--- src/rtl/vga_timing.sv ---
// -----------------------------------------------------------------------------
// vga_timing
//
// Purpose:
//   Raster timing generator for a 640x480 @ 60 Hz style VGA output. A 320x240
//   frame source is scanned with 2x2 pixel doubling. The frame source is
//   addressed combinationally through o_x/o_y and must return the pixel on
//   i_rgb in the same cycle. Colour, sync, blank and frame-start are then
//   registered together, so they share one cycle of latency.
//
//   There is no handshake. One pixel is consumed on every clock, and the frame
//   source has no way to stall the raster.
//
// Ports:
//   i_clk          pixel clock, one pixel per cycle
//   i_rst          synchronous active-high reset
//   i_rgb[23:0]    {R,G,B} for the current o_x/o_y
//   o_x[9:0]       frame-buffer column (h_cnt/2 while visible, else 0)
//   o_y[8:0]       frame-buffer row    (v_cnt/2 while visible, else 0)
//   o_r/o_g/o_b    registered colour, forced to 0 outside the visible region
//   o_hs/o_vs      registered active-low syncs
//   o_blank_n      registered, high during the visible region
//   o_frame_start  registered one-cycle pulse on the first visible pixel
// -----------------------------------------------------------------------------
module vga_timing #(
  parameter int H_ACTIVE = 640,
  parameter int H_FP     = 16,
  parameter int H_SYNC   = 96,
  parameter int H_BP     = 48,
  parameter int V_ACTIVE = 480,
  parameter int V_FP     = 10,
  parameter int V_SYNC   = 2,
  parameter int V_BP     = 33
) (
  input  logic        i_clk,
  input  logic        i_rst,
  input  logic [23:0] i_rgb,
  output logic [9:0]  o_x,
  output logic [8:0]  o_y,
  output logic [7:0]  o_r,
  output logic [7:0]  o_g,
  output logic [7:0]  o_b,
  output logic        o_hs,
  output logic        o_vs,
  output logic        o_blank_n,
  output logic        o_frame_start
);

  localparam int H_TOTAL = H_ACTIVE + H_FP + H_SYNC + H_BP;
  localparam int V_TOTAL = V_ACTIVE + V_FP + V_SYNC + V_BP;

  // Region boundaries, expressed at counter width
  localparam logic [9:0] H_LAST     = 10'(H_TOTAL - 1);
  localparam logic [9:0] V_LAST     = 10'(V_TOTAL - 1);
  localparam logic [9:0] H_ACT_END  = 10'(H_ACTIVE);
  localparam logic [9:0] V_ACT_END  = 10'(V_ACTIVE);
  localparam logic [9:0] H_SYNC_BEG = 10'(H_ACTIVE + H_FP);
  localparam logic [9:0] H_SYNC_END = 10'(H_ACTIVE + H_FP + H_SYNC);
  localparam logic [9:0] V_SYNC_BEG = 10'(V_ACTIVE + V_FP);
  localparam logic [9:0] V_SYNC_END = 10'(V_ACTIVE + V_FP + V_SYNC);

  logic [9:0] r_h_cnt;
  logic [9:0] r_v_cnt;

  logic w_h_wrap;
  logic w_v_wrap;
  logic w_active;
  logic w_hsync;
  logic w_vsync;
  logic w_first_pixel;

  // Stage 0 decode, taken straight from the counters
  assign w_h_wrap      = (r_h_cnt == H_LAST);
  assign w_v_wrap      = (r_v_cnt == V_LAST);
  assign w_active      = (r_h_cnt < H_ACT_END) && (r_v_cnt < V_ACT_END);
  assign w_hsync       = (r_h_cnt >= H_SYNC_BEG) && (r_h_cnt < H_SYNC_END);
  assign w_vsync       = (r_v_cnt >= V_SYNC_BEG) && (r_v_cnt < V_SYNC_END);
  assign w_first_pixel = (r_h_cnt == 10'd0) && (r_v_cnt == 10'd0);

  // The frame-buffer address stays combinational, so the source can answer
  // on i_rgb within the same cycle. Dropping bit 0 doubles every pixel and
  // every line.
  assign o_x = w_active ? {1'b0, r_h_cnt[9:1]} : 10'd0;
  assign o_y = w_active ? {1'b0, r_v_cnt[8:1]} : 9'd0;

  // Raster counters. The vertical counter only moves on a horizontal wrap,
  // so at the end of the frame both counters return to zero together.
  always_ff @(posedge i_clk) begin
    if (i_rst) begin
      r_h_cnt <= 10'd0;
      r_v_cnt <= 10'd0;
    end else begin
      if (w_h_wrap) begin
        r_h_cnt <= 10'd0;
        if (w_v_wrap) r_v_cnt <= 10'd0;
        else          r_v_cnt <= r_v_cnt + 10'd1;
      end else begin
        r_h_cnt <= r_h_cnt + 10'd1;
      end
    end
  end

  // Output stage. Everything here is one cycle behind the counters. This
  // keeps colour and timing aligned at the connector. Reset forces the syncs
  // inactive, so any pulse in progress ends at once.
  always_ff @(posedge i_clk) begin
    if (i_rst) begin
      o_r           <= 8'd0;
      o_g           <= 8'd0;
      o_b           <= 8'd0;
      o_hs          <= 1'b1;
      o_vs          <= 1'b1;
      o_blank_n     <= 1'b0;
      o_frame_start <= 1'b0;
    end else begin
      o_r           <= w_active ? i_rgb[23:16] : 8'd0;
      o_g           <= w_active ? i_rgb[15:8]  : 8'd0;
      o_b           <= w_active ? i_rgb[7:0]   : 8'd0;
      o_hs          <= ~w_hsync;
      o_vs          <= ~w_vsync;
      o_blank_n     <= w_active;
      o_frame_start <= w_first_pixel;
    end
  end

endmodule

--- config.mk ---
export PLATFORM = asap7
export DESIGN_NAME = vga_timing
export DESIGN_NICKNAME = d
export VERILOG_FILES = /design/src/rtl/vga_timing.sv
export SDC_FILE = /design/constraint.sdc
export NUM_CORES = 1
export LEC_CHECK = 0
export ABC_AREA = 1
export BUFFER_PORTS_ARGS = -buffer_cell BUFx4_ASAP7_75t_R
export CORE_MARGIN = 1
export CORE_UTILIZATION = 53
export CORNER = BC
export DETAILED_ROUTE_END_ITERATION = 12
export PLACE_DENSITY_LB_ADDON = 0.2
export SYNTH_ARGS = -nofsm -noshare
export SYNTH_HDL_FRONTEND = slang
export SYNTH_SLANG_ARGS = --single-unit
--- constraint.sdc ---
# times in ps, capacitances in fF
create_clock -name i_clk -period 190 [get_ports i_clk]
set_clock_uncertainty 10 [all_clocks]
set_input_delay 19 -clock i_clk [delete_from_list [all_inputs] [get_ports i_clk]]
set_output_delay 19 -clock i_clk [all_outputs]
set_load 1 [all_outputs]
==> impl_metrics.py, run 1 <==
metrics = {
    "finish": {
        "final_common_cell": "BUFx2",
        "seq_area_um2": 14.0,
        "n_antenna_cell": 0,
        "nFillCells": 240,
        "drive_gt1_share_pct": 55.5,
        "final_nets": 436,
        "final_cell_mix": "55 x BUFx2, 53 x BUFx4, 48 x DFFHQNx1",
        "syn_to_final_growth_pct": 47.9,
        "multiInputGateArea_um2": 17.1,
    },
    "global_routing": {
        "grt_max_degree": 26,
        "overflow": 0,
        "grt_pass1_wl_um": 1280,
        "groute.usage.overall_pct": 10.2,
        "grt_pass1_vias": 2646,
    },
    "min_path": {
        "hp-class": "in -> reg",
    },
    "routing": {
        "detail-route-antenna-nets": 0,
        "via_per_inst": 5.89,
        "drc": 0,
        "vias": 2763,
        "routed_wl_um": 878,
        "drt-pass1-iter-count": 3,
        "wire_per_inst_um": 1.87,
        "drt_iter0_drc": 12,
    },
    "placement": {
        "place.detailed.hpwl_um": 504,
        "gp_congestion": 0.544,
        "place_ws_ps": 9.01,
        "io_buffers": 70,
    },
    "cts": {
        "cts_tree": "built",
        "cts_made_buffers": 5,
        "cts_root_buffer": "BUFx2",
        "clkTransAtPathRegs_ps": 39,
        "numClockSinks": 48,
        "clk_latency_ps": 45,
        "htree_levels": 2,
        "cts_max_path_buffers": 2,
    },
    "run_status": {
        "violations": "negative setup slack",
        "status": "finished, violations left",
    },
    "critical_path": {
        "r2r_end": "o_g[3]",
        "endpoint": "o_y[4]",
        "crit_start": "r_v_cnt[7]",
        "arrival_ps": 199,
        "worst_setup_path_end_kind": "output pin",
        "timing.rr.start": "r_v_cnt[7]",
        "crit_path_start_kind": "register",
        "reg2reg_depth": 6,
        "rrSetupSlack_ps": 2,
        "crit_fanout": 5,
        "crit_type": "reg -> out",
        "cp.required_ps": 161,
    },
    "power_and_ir_drop": {
        "leakage_nw": 37.3,
        "p_per_area_nw_per_um2": 14300,
        "p_total_uw": 720,
        "vdd_drop_max_mv": 3.94,
    },
    "yosys": {
        "synth.cell_area_um2": 34.1,
        "synth_area_per_cell_um2": 0.134,
        "seq_area_frac_synth_pct": 41.0,
        "ys_async_sr_fraction_pct": 0,
        "ys_seq_elements": 48,
        "synth_top_area_share_pct": 41.0,
        "synth_area_leaders": "DFFHQNx1 41%, AND2x4 8.1%, NOR2x1 6.2%",
        "yosysWarnings": 1,
        "synth_cell_types": 32,
        "syn_inst": 254,
        "ys_dominant_reg_cell": "DFFHQNx1",
        "synth_top_area_cell": "DFFHQNx1",
    },
    "timing": {
        "rsz0062_at_grt": "true",
        "fin_crit_sh_pct": 120,
        "whs_ps": 0.0988,
        "drv_slew": 0,
        "slew_headroom_pct": 80.5,
        "worst_pin_slew_ps": 62.4,
        "setup_violations": 17,
        "max_freq_mhz": 4390,
        "period_minus_slack_ps": 228,
        "hold_viol": 0,
        "timing.final.ws_setup_ps": -37.7,
    },
    "die": {
        "io_pins": 73,
        "rows": 29,
        "die_x_um": 10.0,
        "start_util_pct": 54.5,
        "core_um2": 62.6,
        "dieHeight_um": 10.0,
        "dieArea_um2": 100,
    },
    "run": {
        "maxCapViolCount": 0,
    },
}
## flip-flops by register name, summed over array words and instances (netlist names)
register,cells
o_hs,1
o_vs,1
o_frame_start,1
o_b,8
r_h_cnt,10
o_g,8
r_v_cnt,10
o_r,8
o_blank_n,1
## report_power, final
part / leakage, nW / internal, mW / switching (mW)
clock network: 0.500 / 0.0600 / 0.145
registers: 7.67 / 0.389 / 0.00631
logic: 29.1 / 0.0783 / 0.0424
## Yosys cell counts, types with 5 or more instances
| library cell | number |
|---|---|
| DFFHQNx1 | 48 |
| INVx1 | 43 |
| NOR2x1 | 24 |
| NAND2x1 | 21 |
| AND3x1 | 20 |
| AND2x4 | 19 |
| NOR2x2 | 10 |
| AND2x2 | 8 |
| OA21x2 | 7 |
| AOI21x1 | 5 |
| BUFx2 | 5 |
| OAI21x1 | 5 |
## per-stage QoR
stage | TNS (ps) | util (%) | area, µm² | instances
floorplan | 0 | - | 34.2 | 255
global placement | 0 | 70.7 | 44.3 | 400
detailed placement | 0 | 70.7 | 44.3 | 400
CTS | -536 | 79.2 | 49.6 | 465
global route | -653 | 80.7 | 50.5 | 469
finish | -582 | 80.7 | 50.5 | 469
## worst min-delay path by stage
stage                          from     end  slack, ps  depth (start not counted)
after floorplan            i_rgb[0]  o_b[0]         10                          1
after global placement    i_rgb[16]  o_r[0]         28                          2
after detailed placement  i_rgb[21]  o_r[5]         28                          2
after CTS                  i_rgb[3]  o_b[3]          2                          4
after global routing      i_rgb[14]  o_g[6]        0.2                          4
final                     i_rgb[10]  o_g[2]        0.1                          4
## repair_timing
item	in CTS	in global routing
setup buffers	7	3
pin swaps	9	10
setup endpoints to repair	17	44
endpoints found under the hold margin	29	0
cloned	0	1
resized for setup	16	20
hold buffers	50	0
## per-layer routing
metal | GRT usage, % | vias up | part of all wire [%] | routed length [µm]
M1 | - | 1081 | - | -
M2 | 19.9 | 1441 | 33 | 290
M3 | 22.0 | 197 | 51 | 451
M4 | 5.63 | 44 | 12 | 105
M5 | 2.04 | 0 | 3.4 | 30
M6 | 0 | 0 | 0 | 0
M7 | 0 | - | 0 | 0
## logic make-up after synthesis
kind of cell	share of synthesized area, %
flops	41.0
xor+xnor	0.940
simple gates	41.2
other cells	0.128
compound gates	6.97
buf+inv	9.74
## worst max-delay path, stage by stage (launching register included)
cell	delay [ps]
DFFHQNx1	51
NOR2x2	15
NAND2x2	12
AND3x4	25
BUFx6f	15
AND3x1	21
BUFx4f	15
## final cells by class
type	count	area share, %
Inverter	48	4.51
Tap cell	58	3.35
Multi-Input combinational cell	149	33.9
Timing Repair Buffer	156	29.0
Tie cell	2	0.173
Clock inverter	2	0.462
Sequential cell	48	27.7
Clock buffer	6	0.953
Power figures use the tool's default switching activity.
==> inputs of run 2 (changes only) <==
- MAX_ROUTING_LAYER: default -> M5
==> impl_metrics.py, run 2 (same netlist as run 1, synthesis figures left out) <==
metrics = {
    "routing": {
        "drt_iter0_drc": 6,
        "wire_per_inst_um": 1.97,
        "drt-pass1-iter-count": 2,
        "drc": 0,
        "via_per_inst": 6.05,
        "routed_wl_um": 927,
        "vias": 2848,
        "detail-route-antenna-nets": 0,
    },
    "run_status": {
        "status": "finished, violations left",
        "violations": "negative setup slack",
    },
    "critical_path": {
        "worst_setup_path_end_kind": "output pin",
        "crit_fanout": 8,
        "crit_path_start_kind": "register",
        "critPathSlowestCell": "DFFHQNx1",
        "r2r_end": "o_b[7]",
        "cp.required_ps": 161,
        "slowest_delay_ps": 51,
        "rrSetupSlack_ps": -3,
        "reg2reg_depth": 7,
        "timing.rr.start": "r_v_cnt[7]",
        "arrival_ps": 198,
        "endpoint": "o_x[3]",
        "crit_type": "reg -> out",
        "crit_cells": 6,
        "path_buf_inv": 2,
        "crit_family": "simple AND/OR/NAND/NOR gates",
        "crit_start": "r_v_cnt[7]",
        "path_cells": "NOR2x2, NAND2x2, AND3x4, BUFx6f, AND3x1, BUFx4f",
    },
    "timing": {
        "setup_violations": 18,
        "worst_pin_slew_ps": 61.5,
        "max_freq_mhz": 4410,
        "slew_headroom_pct": 80.8,
        "period_minus_slack_ps": 227,
        "drv_slew": 0,
        "timing.final.ws_setup_ps": -37.0,
        "hold_viol": 0,
        "rsz0062_at_grt": "true",
        "fin_crit_sh_pct": 119,
    },
    "global_routing": {
        "grt_pass1_wl_um": 1280,
        "use_m2_pct": 21.0,
        "groute.usage.overall_pct": 13.2,
        "overflow": 0,
        "grt_max_degree": 26,
        "grt_pass1_vias": 2704,
        "use_m4_pct": 5.18,
        "use_m3_pct": 20.4,
        "top_usage_layer": "M2",
    },
    "placement": {
        "gp_congestion": 0.585,
        "place_ws_ps": 6.86,
        "io_buffers": 70,
        "place.detailed.hpwl_um": 490,
    },
    "cts": {
        "numClockSinks": 48,
        "cts_max_path_buffers": 2,
        "cts_made_buffers": 5,
        "cts_root_buffer": "BUFx2",
        "cts_tree": "built",
        "clkTransAtPathRegs_ps": 37,
        "htree_levels": 2,
        "clk_latency_ps": 44,
    },
    "die": {
        "io_pins": 73,
        "start_util_pct": 54.5,
        "die_x_um": 10.0,
        "dieHeight_um": 10.0,
        "rows": 29,
        "dieArea_um2": 100,
        "core_um2": 62.6,
    },
    "min_path": {
        "hp-class": "in -> reg",
    },
    "power_and_ir_drop": {
        "vdd_drop_max_mv": 4.14,
        "p_total_uw": 715,
        "leakage_nw": 37.5,
        "p_per_area_nw_per_um2": 14100,
    },
    "finish": {
        "reg.largest.list": "r_h_cnt: 10 flops, r_v_cnt: 10 flops",
        "final_nets": 438,
        "syn_to_final_growth_pct": 48.9,
        "final_common_cell": "BUFx2",
        "final_cell_mix": "55 x BUFx2, 53 x BUFx4, 46 x DFFHQNx1",
        "drive_gt1_share_pct": 55.9,
        "n_antenna_cell": 0,
        "nFillCells": 234,
    },
    "run": {
        "maxCapViolCount": 0,
    },
}
run 2: cell count changes in the layout (fill, tap and decap cells not counted), sizes merged:
cell	change
AND3	+2
run 2: report_power, final:
| part | switching (mW) | internal [mW] |
|---|---|---|
| registers | 0.00625 | 0.389 |
| logic | 0.0436 | 0.0802 |
| clock network | 0.139 | 0.0571 |
run 2: final cells by class:
type / count / area, µm² / area share, %
tie: 2 / 0.0875 / 0.172
tap: 58 / 1.69 / 3.33
timing repair buffer: 156 / 14.5 / 28.6
clock inverter: 2 / 0.175 / 0.344
clock buffer: 6 / 0.481 / 0.947
sequential: 48 / 14.0 / 27.6
multi-input combinational: 151 / 17.6 / 34.6
inverter: 48 / 2.25 / 4.42
run 2: layer usage:
metal / routed length (µm) / vias up / share of wire [%]
M1: - / 1089 / -
M2: 328 / 1523 / 35
M3: 460 / 199 / 50
M4: 99 / 37 / 11
M5: 38 / 0 / 4.1
M6: 0 / 0 / 0
M7: 0 / - / 0
run 2: repair_timing:
action | in CTS | in global routing
setup buffers | 8 | 4
cloned | 0 | 3
hold buffers | 50 | 0
endpoints found under the setup margin | 17 | 42
gates resized for setup | 31 | 7
pin swaps | 8 | 4
hold endpoints to repair | 29 | 0
run 2: tightest hold or removal path, cell delays in order:
cell and delay, ps:
BUFx2 10, BUFx4 17, BUFx2 13, AND2x4 12
run 2: how the worst min path moves through the flow:
| stage | slack [ps] | startpoint | to | cells after the start |
|---|---|---|---|---|
| global route | 1 | i_rgb[3] | o_b[3] | 4 |
| finish | 2 | i_rgb[3] | o_b[3] | 4 |
| CTS | 3 | i_rgb[5] | o_b[5] | 4 |
| global placement | 28 | i_rgb[2] | o_b[2] | 2 |
| detailed placement | 28 | i_rgb[22] | o_r[6] | 2 |
| floorplan | 10 | i_rgb[0] | o_b[0] | 1 |
run 2: through the flow:
stage               TNS (ps)  utilization [%]  area, µm²  instances  hold WS (ps)
floorplan                  0                -       34.2        255          10.1
global placement           0             70.6       44.2        399          27.8
detailed placement         0             70.6       44.2        399          27.9
CTS                     -653             79.7       49.8        465          2.98
global route            -637             81.2       50.8        471          1.21
finish                  -550             81.2       50.8        471          2.26
==> inputs of run 3 (changes only) <==
- BUFFER_PORTS_ARGS: -buffer_cell BUFx4_ASAP7_75t_R -> default
- CORE_MARGIN: 1 -> 1.5
- CORE_UTILIZATION: 53 -> 62
- DONT_BUFFER_PORTS: default -> 1
- MAX_ROUTING_LAYER: M5 -> default
==> impl_metrics.py, run 3 (same netlist as run 1, synthesis figures left out) <==
metrics = {
    "finish": {
        "final_cell_mix": "106 x BUFx2, 47 x DFFHQNx1, 42 x INVx1",
        "reg.largest.list": "r_h_cnt: 10 flops, r_v_cnt: 10 flops",
        "drive_gt1_share_pct": 54.2,
        "nFillCells": 183,
        "final_nets": 414,
        "final_common_cell": "BUFx2",
        "n_antenna_cell": 0,
        "postLayoutCoreUtil_pct": 86.3,
        "multiInputGateArea_um2": 17.4,
        "seq_area_um2": 14.0,
        "fin_area_um2": 46.6,
        "syn_to_final_growth_pct": 36.5,
    },
    "routing": {
        "via_per_inst": 6.06,
        "m4_length_um": 116,
        "wl_m2_um": 294,
        "routed_wl_um": 854,
        "wire_per_inst_um": 1.93,
        "drt_iter0_drc": 17,
        "vias": 2684,
        "drt-pass1-iter-count": 4,
        "detail-route-antenna-nets": 0,
        "m3_length_um": 415,
        "drc": 0,
    },
    "cts": {
        "htree_levels": 2,
        "numClockSinks": 48,
        "cts_tree": "built",
        "cts_made_buffers": 5,
        "cts_max_path_buffers": 2,
        "clkTransAtPathRegs_ps": 31,
        "clk_latency_ps": 42,
        "cts_root_buffer": "BUFx2",
    },
    "timing": {
        "fin_crit_sh_pct": 108,
        "slew_headroom_pct": 87.6,
        "period_minus_slack_ps": 206,
        "timing.final.ws_setup_ps": -16.0,
        "rsz0062_at_grt": "true",
        "worst_pin_slew_ps": 39.7,
        "drv_slew": 0,
        "setup_violations": 17,
        "hold_viol": 0,
        "max_freq_mhz": 4860,
    },
    "power_and_ir_drop": {
        "p_per_area_nw_per_um2": 15100,
        "power_switching_uw": 173,
        "p_comb_share_pct": 14.8,
        "seq_power_share_pct": 55.9,
        "netSwitchingFraction_pct": 24.5,
        "leakage_nw": 32.4,
        "clockPowerShare_pct": 29.2,
        "vdd_drop_max_mv": 4.37,
        "p_int_uw": 532,
    },
    "critical_path": {
        "crit_family": "flip-flops",
        "r2r_end": "r_v_cnt[3]",
        "rrSetupSlack_ps": 2,
        "crit_cells": 5,
        "path_buf_inv": 2,
        "crit_path_start_kind": "register",
        "slowest_delay_ps": 55,
        "critPathSlowestCell": "DFFHQNx2",
        "crit_fanout": 11,
        "endpoint": "o_x[4]",
        "timing.rr.start": "r_v_cnt[6]",
        "reg2reg_depth": 8,
        "cp.required_ps": 161,
        "crit_start": "r_h_cnt[8]",
        "path_cells": "NOR2x2, INVx2, AND3x4, BUFx6f, AND3x1",
        "crit_type": "reg -> out",
        "worst_setup_path_end_kind": "output pin",
        "arrival_ps": 177,
    },
    "run": {
        "maxCapViolCount": 0,
    },
    "global_routing": {
        "overflow": 0,
        "grt_pass1_wl_um": 1290,
        "grt_pass1_vias": 2557,
        "groute.usage.overall_pct": 9.36,
        "grt_max_degree": 26,
    },
    "die": {
        "dieHeight_um": 10.4,
        "io_pins": 73,
        "start_util_pct": 63.3,
        "core_um2": 53.9,
        "rows": 27,
        "die_x_um": 10.4,
        "dieArea_um2": 109,
    },
    "placement": {
        "gp_congestion": 0.526,
        "place.detailed.hpwl_um": 485,
        "post_dp_cell_area_um2": 36.4,
        "io_buffers": 0,
    },
    "min_path": {
        "hp-class": "in -> reg",
    },
    "run_status": {
        "status": "finished, violations left",
        "violations": "negative setup slack",
    },
}
run 3: repair_timing:
item	CTS	global route
gates cloned	0	1
endpoints found under the hold margin	47	0
gates resized for setup	16	1
hold buffers	100	0
pin swaps	3	2
setup buffers	7	7
endpoints found under the setup margin	17	38
run 3: stage by stage:
stage                     cells  power [mW]  TNS (ps)  hold slack, ps  setup slack [ps]
after floorplan             255       0.460         0            10.1              6.29
after detailed placement    320       0.460         0            5.51              8.38
after global routing        443       0.719      -355            6.13             -21.2
after CTS                   435       0.699      -258            5.26             -15.7
after global placement      320       0.460         0            5.80              10.2
final                       443       0.705      -264            7.05             -16.0
run 3: worst min-delay path by stage:
stage / slack [ps] / cells past startpoint / from / end
final: 7 / 4 / i_rst / r_v_cnt[6]
after global routing: 6 / 4 / i_rst / r_v_cnt[6]
after CTS: 5 / 4 / i_rst / r_v_cnt[6]
after detailed placement: 6 / 1 / i_rst / r_v_cnt[6]
after global placement: 6 / 1 / i_rst / r_v_cnt[9]
after floorplan: 10 / 1 / i_rgb[0] / o_b[0]
run 3: tightest hold or removal path, cell delays in order:
cell and delay [ps]:
BUFx2 10, BUFx2 21, AOI21x1 8, BUFx2 13
run 3: metal layers:
metal / vias to the layer above / share of wire (%) / global-route usage, %
M7: - / 0 / 0
M6: 0 / 0 / 0
M5: 0 / 3.2 / 2.36
M4: 33 / 14 / 4.52
M3: 234 / 49 / 19.3
M2: 1379 / 34 / 19.2
M1: 1038 / - / -
run 3: power groups by stage:
| stage | Combinational [mW] | Sequential [mW] | Clock [mW] |
|---|---|---|---|
| after CTS | 0.100 | 0.393 | 0.206 |
| after detailed placement | 0.0529 | 0.407 | 0 |
| final | 0.105 | 0.394 | 0.206 |
| after global placement | 0.0523 | 0.407 | 0 |
| after global routing | 0.109 | 0.395 | 0.216 |
| after floorplan | 0.0519 | 0.408 | 0 |
run 3: layout make-up:
cell class	count	area share, %
multi-input cells	149	37.3
flip-flops and latches	48	30.1
repair buffers	134	22.5
inverters	48	4.89
well taps	54	3.38
clock buffers	7	1.44
tie cells	2	0.188
clock inverters	1	0.157
